--- config.mk ---
export PLATFORM = ihp-sg13g2
export DESIGN_NAME = fetch_flat
export DESIGN_NICKNAME = d
export VERILOG_FILES = /design/src/rtl/fetch_if.sv /design/src/rtl/fetch.sv /design/src/flat_wrapper.sv
export SDC_FILE = /design/constraint.sdc
export NUM_CORES = 1
export LEC_CHECK = 0
export ABC_AREA = 1
export BUFFER_PORTS_ARGS = -buffer_cell sg13g2_buf_4
export CORE_MARGIN = 18
export CORE_UTILIZATION = 49
export CTS_CLUSTER_DIAMETER = 200
export DETAILED_ROUTE_END_ITERATION = 8
export GPL_ROUTABILITY_DRIVEN = 0
export PLACE_DENSITY = 0.81
export RECOVER_POWER = 50
export SYNTH_ARGS = -nofsm -noshare
export SYNTH_HDL_FRONTEND = slang
export SYNTH_SLANG_ARGS = --single-unit
--- constraint.sdc ---
create_clock -name clk -period 1.1 [get_ports clk]
set_input_delay 0.165 -clock clk [delete_from_list [all_inputs] [get_ports clk]]
set_output_delay 0.165 -clock clk [all_outputs]
set_load 0.01 [all_outputs]
--- src/rtl/fetch_if.sv ---
// Fetch-stage bundle: branch/stall controls, instruction memory port and decode-side outputs.
// The master modport is the fetch stage; the slave modport is the surrounding pipeline/memory.
interface fetch_if;
  logic        bj;
  logic [7:0]  bjadr;
  logic        stall;
  logic [7:0]  imem_adr;
  logic [15:0] imem_data;
  logic [15:0] bjinst;
  logic [7:0]  nxtadrsr;
  logic [7:0]  pc;
  logic        halted;

  modport master (
    input  bj, bjadr, stall, imem_data,
    output imem_adr, bjinst, nxtadrsr, pc, halted
  );

  modport slave (
    output bj, bjadr, stall, imem_data,
    input  imem_adr, bjinst, nxtadrsr, pc, halted
  );
endinterface

--- src/rtl/fetch.sv ---
// Instruction fetch stage: BOOT/RUN/HALT FSM feeding one instruction per cycle to decode,
// with branch redirect, stall hold and halt-opcode detection.
module fetch #(
  parameter logic [7:0] RESET_PC = 8'h00,
  parameter logic [3:0] HALT_OP  = 4'hF
) (
  input  logic     clk,
  input  logic     rst,
  fetch_if.master  bus
);

  typedef enum logic [1:0] {StBoot, StRun, StHalt} state_e;

  state_e      state_q, state_d;
  logic [7:0]  pc_q, pc_d;
  logic [15:0] inst_q, inst_d;
  logic [7:0]  nxt_q, nxt_d;
  logic [7:0]  pc_inc;

  assign pc_inc = pc_q + 8'd1;

  always_comb begin
    state_d = state_q;
    pc_d    = pc_q;
    inst_d  = inst_q;
    nxt_d   = nxt_q;
    unique case (state_q)
      StBoot: begin
        state_d = StRun;
        inst_d  = 16'h0000;
        nxt_d   = 8'h00;
      end
      StRun: begin
        if (bus.bj) begin
          state_d = StRun;
          pc_d    = bus.bjadr;
          inst_d  = 16'h0000;
          nxt_d   = 8'h00;
        end else if (bus.stall) begin
          state_d = StRun;
        end else if (bus.imem_data[15:12] == HALT_OP) begin
          // The halt instruction itself is swallowed; pc stays on it.
          state_d = StHalt;
          inst_d  = 16'h0000;
        end else begin
          pc_d    = pc_inc;
          inst_d  = bus.imem_data;
          nxt_d   = pc_inc;
        end
      end
      StHalt: begin
        inst_d = 16'h0000;
        if (bus.bj) begin
          state_d = StRun;
          pc_d    = bus.bjadr;
          nxt_d   = 8'h00;
        end
      end
      default: begin
        state_d = StBoot;
        pc_d    = RESET_PC;
        inst_d  = 16'h0000;
        nxt_d   = 8'h00;
      end
    endcase
  end

  always_ff @(posedge clk or negedge rst) begin
    if (!rst) begin
      state_q <= StBoot;
      pc_q    <= RESET_PC;
      inst_q  <= 16'h0000;
      nxt_q   <= 8'h00;
    end else begin
      state_q <= state_d;
      pc_q    <= pc_d;
      inst_q  <= inst_d;
      nxt_q   <= nxt_d;
    end
  end

  assign bus.imem_adr = pc_q;
  assign bus.pc       = pc_q;
  assign bus.bjinst   = inst_q;
  assign bus.nxtadrsr = nxt_q;
  assign bus.halted   = (state_q == StHalt);

endmodule

--- src/flat_wrapper.sv ---
// flat-port wrapper written by rule: the top's interface ports become plain ports
module fetch_flat 
#(
  parameter logic [7:0] RESET_PC = 8'h00,
  parameter logic [3:0] HALT_OP  = 4'hF
)
  (clk, rst, bus_bj, bus_bjadr, bus_stall, bus_imem_data, bus_imem_adr, bus_bjinst, bus_nxtadrsr, bus_pc, bus_halted);
  fetch_if bus_i ();
  input  logic clk;
  input  logic rst;
  input wire logic [$bits(bus_i.bj)-1:0] bus_bj;
  input wire logic [$bits(bus_i.bjadr)-1:0] bus_bjadr;
  input wire logic [$bits(bus_i.stall)-1:0] bus_stall;
  input wire logic [$bits(bus_i.imem_data)-1:0] bus_imem_data;
  output wire logic [$bits(bus_i.imem_adr)-1:0] bus_imem_adr;
  output wire logic [$bits(bus_i.bjinst)-1:0] bus_bjinst;
  output wire logic [$bits(bus_i.nxtadrsr)-1:0] bus_nxtadrsr;
  output wire logic [$bits(bus_i.pc)-1:0] bus_pc;
  output wire logic [$bits(bus_i.halted)-1:0] bus_halted;
  assign bus_i.bj = bus_bj;
  assign bus_i.bjadr = bus_bjadr;
  assign bus_i.stall = bus_stall;
  assign bus_i.imem_data = bus_imem_data;
  assign bus_imem_adr = bus_i.imem_adr;
  assign bus_bjinst = bus_i.bjinst;
  assign bus_nxtadrsr = bus_i.nxtadrsr;
  assign bus_pc = bus_i.pc;
  assign bus_halted = bus_i.halted;
  fetch #(.RESET_PC(RESET_PC), .HALT_OP(HALT_OP)) u_core (.clk(clk), .rst(rst), .bus(bus_i));
endmodule
# Yosys cells after proc, flatten, opt, wreduce, memory -nomap -nowiden

Index checks and enable logic that the tools add are counted.

$add $sub $neg: 1
Multipliers: 0
Div/mod/pow operators: 0
Magnitude comparators: 0
Equality and inequality tests: 7
Shift-type cells: 0
Muxes and demuxes: 17
Bitwise logic cells: 1
Reduce and logical (&&, ||, !) cells: 4

Operator list:

| operator                                              | count |
|---|---|
| 2-to-1 mux 16 bit                                     | 4 |
| 2-to-1 mux 8 bit                                      | 6 |
| case mux 8 bit (3 select lines)                       | 1 |
| case mux 8 bit (2 select lines)                       | 1 |
| adder 8 x 1 -> 8 bit, second input constant           | 1 |
| 2-to-1 mux 2 bit                                      | 4 |
| inequality test 3 bit, second input constant          | 2 |
| case mux 2 bit (3 select lines)                       | 1 |
| equality test 4 bit, second input constant            | 1 |
| inequality test 4 x 3 -> 1 bit, second input constant | 1 |
| AND reduction 4 bit                                   | 1 |
| AND reduction 3 bit                                   | 1 |
| equality test 2 x 1 -> 1 bit, second input constant   | 1 |
| equality test 2 bit, second input constant            | 1 |
| zero test 2 bit                                       | 1 |
| inequality test 2 bit, second input constant          | 1 |
| AND reduction 2 bit                                   | 1 |
| inverter 1 bit                                        | 1 |

Register bits: 34
Bits in latches: 0
RAM bits: 0
Bits in read-only memories: 0
Bits of input ports: 28
Output and inout port bits: 41
Memories kept: 0

# Logic depth before layout (Yosys ltp)

Gate-level depths: netlist of run 1.

Depth in word-level cells: 5
Mapped depth: 10
Mapped depth without buffers: 9

# Worst setup path before layout of run 1

No wires, ideal clock.

Path kind: register to register
Start: register u_core.state_q[1]
End: register u_core.nxt_q[0], in the netlist u_core.bus.nxtadrsr[0]
Library setup time: 0.119 ns
Arrival: 0.852 ns
Setup slack: 0.129 ns
Stages on the path, launching flop included: 10
Cells stage by stage: dfrbpq_1 > inv_1 > nor2_2 > inv_1 > nor2_1 > inv_1 > o21ai_1 > buf_2 > nor3_1 > a21o_1

Word-level cells in the longest chain between the ends: 3
Elaborated cells on any way between the ends: 7
Classes of those cells: eq/ne (5); mux (1); reduce/logical (1)

Ends and longest elaborated chain:

| item                                   | RTL line           | source |
|---|---|---|
| from (decl)                            | fetch.sv:14        | `state_e state_q, state_d;` |
| from (signal assigned)                 | fetch.sv:70        | `state_q <= StBoot;` |
| from (signal assigned)                 | fetch.sv:75        | `state_q <= state_d;` |
| equality test 2 bit *                  | n/a                |  |
| named net bus_halted                   | flat_wrapper.sv:19 | `output wire logic [$bits(bus_i.halted)-1:0] bus_halted;` |
| inequality test 2 bit (no source line) | n/a                |  |
| AND reduction 3 bit (no source line)   | n/a                |  |
| to (signal assigned)                   | fetch.sv:78        | `nxt_q <= nxt_d;` |
| to (decl)                              | fetch.sv:17        | `logic [7:0] nxt_q, nxt_d;` |

The timed path passes the listed nets; every way through them passes the cells marked *.
A chain may end at the register's enable or synchronous reset.

# Final worst setup path of run 1

Start: register u_core.pc_q[2], in the netlist u_core.bus.imem_adr[2]
End: register u_core.nxt_q[7], in the netlist u_core.bus.nxtadrsr[7]

Word-level cells in the longest chain between the ends: 5

Ends and longest elaborated chain:

| item                            | RTL line    | source |
|---|---|---|
| from (decl)                     | fetch.sv:15 | `logic [7:0] pc_q, pc_d;` |
| from (signal assigned)          | fetch.sv:76 | `pc_q <= pc_d;` |
| adder 8 x 1 -> 8 bit            | fetch.sv:20 | `assign pc_inc = pc_q + 8'd1;` |
| 2-to-1 mux 8 bit                | fetch.sv:41 | `end else if (bus.imem_data[15:12] == HALT_OP) begin` |
| 2-to-1 mux 8 bit                | fetch.sv:39 | `end else if (bus.stall) begin` |
| 2-to-1 mux 8 bit                | fetch.sv:34 | `if (bus.bj) begin` |
| case mux 8 bit (2 select lines) | fetch.sv:27 | `unique case (state_q)` |

No other way between the ends. The select of a mux whose other input is x is not followed.

==> flow_summary_export.csv, run 1 <==
group,metric,value,unit
cts,clockBufferDepth,2,
sta,min_period_over_period,98.32,%
min_path,holdPathStages,3,
drt,vias,1567,
cts,cts_tree,"done",
drt,wirelength,6733,µm
logic_synthesis,synthTopCellsByArea,"dfrbpq_1, nand2_1, o21ai_1, inv_1, a21oi_1",
global_route,grt-ovfl-total,0,
cells_and_area,final_core_util,74.04,%
logic_synthesis,synth_area,2952,µm²
floorplan,start_util,50.53,%
setup_path,ff2ff_path_depth,6,
setup_path,critPathCaptureType,"flop",
drt,viasPerCell,5.189,
sta,fin_worst_skew,6.411,ps
setup_path,crit_path_max_fanout,4,
min_path,hold_class,"primary input to flop",
power_and_ir_drop,peakVddDrop,7.919,mV
global_route,grt_max_degree,9,
sta,setup_viol,0,
drt,metal2Wirelength,3650,µm
sta,finalHoldViolations,0,
logic_synthesis,yosysSeqAreaShare,56.42,%
cts,cts_num_sinks,34,
setup_path,critical_path_class,"flop to flop",
logic_synthesis,syn_inst,198,
cells_and_area,final_cell_mix,"buf_4, inv_1, nand2_1",
setup_path,cp-start-kind,"flop",
sta,tightestPinTransition,220.7,ps
drt,post_drt_wl_per_cell,22.29,µm
cells_and_area,nets,326,
drt,first_iter_violations,84,
logic_synthesis,synth_warnings,1,
setup_path,critPathRequiredTime,1190,ps
floorplan,die_y,113.6,µm
drt,route.metal3.wl,2937,µm
sta,drv_fanout,0,
floorplan,io_pins,69,
cells_and_area,nFillCells,291,
global_route,antenna_found_initial,0,
sta,fmax,0.9247,GHz
outcome,status,"finished clean",
cells_and_area,drive_above_1_share,32.78,%
drt,first_pass_iters,4,
cts,ctsHoldBuffers,0,
logic_synthesis,synth_flop_cell,"dfrbpq_1",
job,drv_cap,0,
sta,period_needed,1081,ps
cells_and_area,final_common_cell,"buf_4",
cts,clk_latency,220,ps
sta,rsz0062_at_grt,"yes",
power_and_ir_drop,power_density,870.0,nW/µm²
logic_synthesis,ys_types,21,
cts,cts_max_level,3,
global_route,grtUsageTotal,7.307,%
place,io_buffer_count,68,
cts,cts-buffers-inserted,9,
sta,slew_headroom,91.20,%
floorplan,die_x,113.6,µm
setup_path,worstPathArrival,1170,ps
place,dp_hpwl,5275,µm
logic_synthesis,synth_nets,226,
floorplan,coreArea,5842,µm²
logic_synthesis,synthDominantCellAreaShare,56.42,%
cells_and_area,synthToLayoutAreaGrowth,46.53,%
drt,ant_nets,0,
logic_synthesis,syn_area_per_cell,14.91,µm²
floorplan,tap_cells,0,
global_route,grt_pass1_vias,1545,
sta,slew_violations,0,
global_route,grt_first_pass_wirelength,9943,µm
floorplan,rows,20,
cts,cts-root-buf,"buf_4",
power_and_ir_drop,power,3.763,mW
cts,clk_pin_slew,40,ps
drt,drc,0,
drt,dr_wl_metal4,145,µm
logic_synthesis,yosys_register_bits,34,
cells_and_area,num_antenna_cells,0,
logic_synthesis,yosysTopAreaCell,"dfrbpq_1",
floorplan,dieArea,12910,µm²
power_and_ir_drop,p_leak,124.5,nW
layer usage:
metal,vias up,global-route usage (%),share of wire [%]
Metal5,-,0,0
Metal4,0,0,2.2
Metal3,30,11.73,44
Metal2,689,18.26,54
Metal1,848,-,-
worst max-delay path: stages (launching register included):
cell,delay (ps)
dfrbpq_2,200
nand3_1,180
nor3_2,170
nand3_1,130
nand2b_1,60
nand3_1,110
a21oi_1,100
cells in the mapped netlist (2+ instances only):
library cell and instances:
dfrbpq_1 34, nand3_1 8, nor2_1 12, a21oi_1 11
a22oi_1 2, o21ai_1 29, nor2_2 4, and2_1 2
nand2_2 2, nand2b_1 2, inv_1 35, nand2_1 39
buf_2 3, buf_1 8
state kept, by name, indices dropped and copies added, names as in the netlist:
name / flops
u_core.bus.nxtadrsr: 8
u_core.bus.bjinst: 16
u_core.bus.imem_adr: 8
u_core.state_q: 2
stage by stage:
step,setup WS (ps),TNS [ps],hold slack [ps],cells,area (µm²)
2_1_floorplan,128.8,0,262.0,198,2952
3_3_place_gp,1.040,0,284.4,275,4012
3_5_place_dp,-35.75,-136.2,284.8,275,4012
4_1_cts,3.161,0,97.28,292,4191
5_1_grt,-73.93,-613.3,93.48,302,4326
6_report,18.51,0,104.6,302,4326
timing repair:
action,CTS,global route
setup endpoints to repair,8,31
setup buffers,2,10
pin swaps,2,7
gates resized for setup,1,22
path summary, 6_finish.rpt:
path                                                     from  slack [ps]                            endpoint
setup / recovery           u_core.bus.imem_adr[2]$_DFFE_PN0P_          20  u_core.bus.nxtadrsr[7]$_DFFE_PN0P_
hold / removal                               bus_imem_data[2]         100    u_core.bus.bjinst[2]$_DFFE_PN0P_
setup reg to reg           u_core.bus.imem_adr[2]$_DFFE_PN0P_          20  u_core.bus.nxtadrsr[7]$_DFFE_PN0P_
hold reg to reg              u_core.bus.bjinst[4]$_DFFE_PN0P_         290    u_core.bus.bjinst[4]$_DFFE_PN0P_
max in group asynchronous                                 rst         430  u_core.bus.imem_adr[5]$_DFFE_PN0P_
min in group asynchronous                                 rst         280       u_core.state_q[0]$_DFFE_PN0P_
power by group:
group | switching [mW] | internal [mW] | total (mW)
Sequential | 0.120 | 1.99 | 2.11
Combinational | 0.485 | 0.551 | 1.04
Clock | 0.305 | 0.316 | 0.621
Total | 0.910 | 2.85 | 3.76
cells by family (layout without fill, tap and decap cells):
kind of cell           Yosys count  in the layout  share of synthesized area (%)
flip-flops                      34             34                          56.42
AO/OA/AOI/OAI                   43             43                          13.46
AND/OR/NAND/NOR                 72             72                          19.67
buffers and inverters           49            153                          10.45
final cells by class:
type | instances | area, µm² | area share, %
Sequential cell | 34 | 1671 | 38.63
Timing Repair Buffer | 101 | 1265 | 29.24
Multi-Input combinational cell | 115 | 1012 | 23.41
Inverter | 37 | 214.1 | 4.950
Clock buffer | 9 | 130.6 | 3.020
Clock inverter | 6 | 32.66 | 0.7550
Power figures use the tool's default switching activity.
==> run 2: changes to the inputs <==
- CELL_PAD_IN_SITES_DETAIL_PLACEMENT: default -> 1
- CELL_PAD_IN_SITES_GLOBAL_PLACEMENT: default -> 2
- CORE_ASPECT_RATIO: default -> 1.75
- CORE_UTILIZATION: 49 -> 30
- PLACE_DENSITY: 0.81 -> 0.82
==> flow_summary_export.csv, run 2 (synthesis results as in run 1) <==
group,metric,value,unit
setup_path,cp-start-kind,"flop",
cells_and_area,synthToLayoutAreaGrowth,44.62,%
floorplan,io_pins,69,
sta,setup_viol,0,
setup_path,critPathRequiredTime,1200,ps
sta,rsz0062_at_grt,"yes",
setup_path,cp_cell_sequence,"nand3_1 -> nor3_2 -> nand3_1 -> nand2b_1 -> nand3_1 -> a21oi_1",
cts,clockBufferDepth,2,
floorplan,die_y,167.2,µm
drt,viasPerCell,5.105,
drt,route.metal3.wl,2633,µm
cells_and_area,nFillCells,704,
setup_path,critPathBufInv,0,
cells_and_area,final_common_cell,"buf_4",
cells_and_area,largest_reg_flops,16,
place,dp_hpwl,5903,µm
cts,clk_latency,220,ps
place,io_buffer_count,68,
cts,cts_max_level,3,
min_path,hold-path-endpoint,"u_core.bus.bjinst[4]$_DFFE_PN0P_",
power_and_ir_drop,swShare,24.19,%
setup_path,ff2ff_path_depth,6,
power_and_ir_drop,p_clk_share,16.6,%
sta,tightestPinTransition,237.7,ps
power_and_ir_drop,power_density,872.3,nW/µm²
power_and_ir_drop,p_comb_share,27.0,%
drt,vias,1557,
sta,slew_headroom,90.52,%
sta,setup_tns,0,ps
setup_path,regToRegSetupSlack,60,ps
min_path,min_from,"bus_imem_data[4]",
cts,cts-root-buf,"buf_4",
setup_path,critPathCaptureType,"flop",
power_and_ir_drop,peakVddDrop,7.910,mV
power_and_ir_drop,p_int,2.823,mW
drt,metal2Wirelength,4646,µm
drt,drc,0,
sta,finalHoldViolations,0,
setup_path,cp_top_family,"simple AND/OR/NAND/NOR gates",
cts,cts-buffers-inserted,9,
floorplan,die_x,111.0,µm
min_path,holdPathStages,3,
min_path,hold_class,"primary input to flop",
sta,min_period_over_period,94.45,%
drt,dr_wl_metal4,52,µm
floorplan,tap_cells,0,
cts,clk_pin_slew,40,ps
global_route,grt_pass1_vias,1647,
global_route,antenna_found_initial,0,
setup_path,r2r-start,"u_core.bus.imem_adr[1]$_DFFE_PN0P_",
drt,first_pass_iters,4,
place,pre_cts_ws,14.04,ps
cells_and_area,nets,329,
cells_and_area,seq_area,1673,µm²
outcome,status,"finished clean",
setup_path,r2r_end,"u_core.bus.imem_adr[7]$_DFFE_PN0P_",
cells_and_area,multi_input_area,988.8,µm²
cells_and_area,final_cell_mix,"buf_4, buf_1, nand2_1",
global_route,grt_max_degree,9,
setup_path,cpMostUsedCell,"nand3_1",
drt,first_iter_violations,48,
sta,drv_fanout,0,
global_route,grt-ovfl-total,0,
drt,post_drt_wl_per_cell,24.04,µm
power_and_ir_drop,p_leak,325.4,nW
cts,cts_num_sinks,34,
sta,fmax,0.9625,GHz
global_route,grt_first_pass_wirelength,11130,µm
sta,fin_ws,61.00,ps
job,drv_cap,0,
setup_path,slowest_delay,190,ps
setup_path,crit_path_max_fanout,4,
power_and_ir_drop,power,3.724,mW
cells_and_area,num_antenna_cells,0,
setup_path,critical_path_class,"flop to flop",
floorplan,rows,34,
drt,wirelength,7332,µm
sta,period_needed,1039,ps
power_and_ir_drop,power.switching,0.9009,mW
sta,fin_worst_skew,0.9800,ps
cts,cts_tree,"done",
setup_path,worstPathArrival,1140,ps
cells_and_area,drive_above_1_share,27.54,%
sta,slew_violations,0,
setup_path,cp_slowest_cell,"dfrbpq_2",
floorplan,start_util,30.87,%
drt,ant_nets,0,
floorplan,dieArea,18560,µm²
global_route,grtUsageTotal,5.694,%
floorplan,coreArea,9562,µm²
power_and_ir_drop,power_frac_seq,56.4,%
-- run 2: worst min-delay path, cell delays in order --
cell and delay [ps]:
buf_4 60, nand2_1 30, o21ai_1 40
-- run 2: final cells by class --
class | instances | share of cell area, %
Timing Repair Buffer | 104 | 28.77
Inverter | 37 | 5.057
Sequential cell | 34 | 39.18
Multi-Input combinational cell | 115 | 23.16
Clock buffer | 9 | 3.060
Clock inverter | 6 | 0.7650
-- run 2: how the worst max path moves through the flow --
stage,from,end,slack (ps),cells past startpoint
floorplan,u_core.state_q[1]$_DFFE_PN0P_,u_core.bus.nxtadrsr[0]$_DFFE_PN0P_,130,9
global placement,bus_imem_data[13],u_core.bus.nxtadrsr[0]$_DFFE_PN0P_,40,8
detailed placement,bus_imem_data[13],u_core.bus.nxtadrsr[2]$_DFFE_PN0P_,10,9
CTS,u_core.bus.imem_adr[2]$_DFFE_PN0P_,u_core.bus.imem_adr[7]$_DFFE_PN0P_,20,6
global route,u_core.bus.imem_adr[1]$_DFFE_PN0P_,u_core.bus.nxtadrsr[7]$_DFFE_PN0P_,-40,6
finish,u_core.bus.imem_adr[1]$_DFFE_PN0P_,u_core.bus.imem_adr[7]$_DFFE_PN0P_,60,6
-- run 2: metal layers --
| metal | vias to the layer above | global-route usage, % | part of all wire, % |
|---|---|---|---|
| Metal1 | 853 | - | - |
| Metal2 | 693 | 16.71 | 63 |
| Metal3 | 11 | 7.226 | 36 |
| Metal4 | 0 | 0 | 0.71 |
| Metal5 | - | 0 | 0 |
-- run 2: repair_timing --
item | CTS | global route
pin swaps | 0 | 5
setup endpoints to repair | 2 | 16
hold buffers | 0 | 0
setup buffers | 0 | 10
gates cloned | 0 | 0
gates resized for setup | 1 | 13
-- run 2: stage by stage --
stage | utilization [%] | instances | hold WS, ps | instance area (µm²)
4_1_cts | 44.16 | 296 | 92.65 | 4222
6_report | 44.65 | 305 | 104.2 | 4269
3_5_place_dp | 42.43 | 281 | 291.0 | 4057
5_1_grt | 44.65 | 305 | 78.88 | 4269
3_3_place_gp | 42.43 | 281 | 287.9 | 4057
2_1_floorplan | - | 198 | 262.0 | 2952
-- run 2: power groups by stage --
stage               clock network [mW]  logic [mW]  registers [mW]
finish                           0.618        1.01            2.10
global route                     0.698        1.11            2.12
CTS                              0.635        1.03            2.10
detailed placement                   0        1.02            2.12
global placement                     0        1.00            2.11
floorplan                            0       0.369            2.14
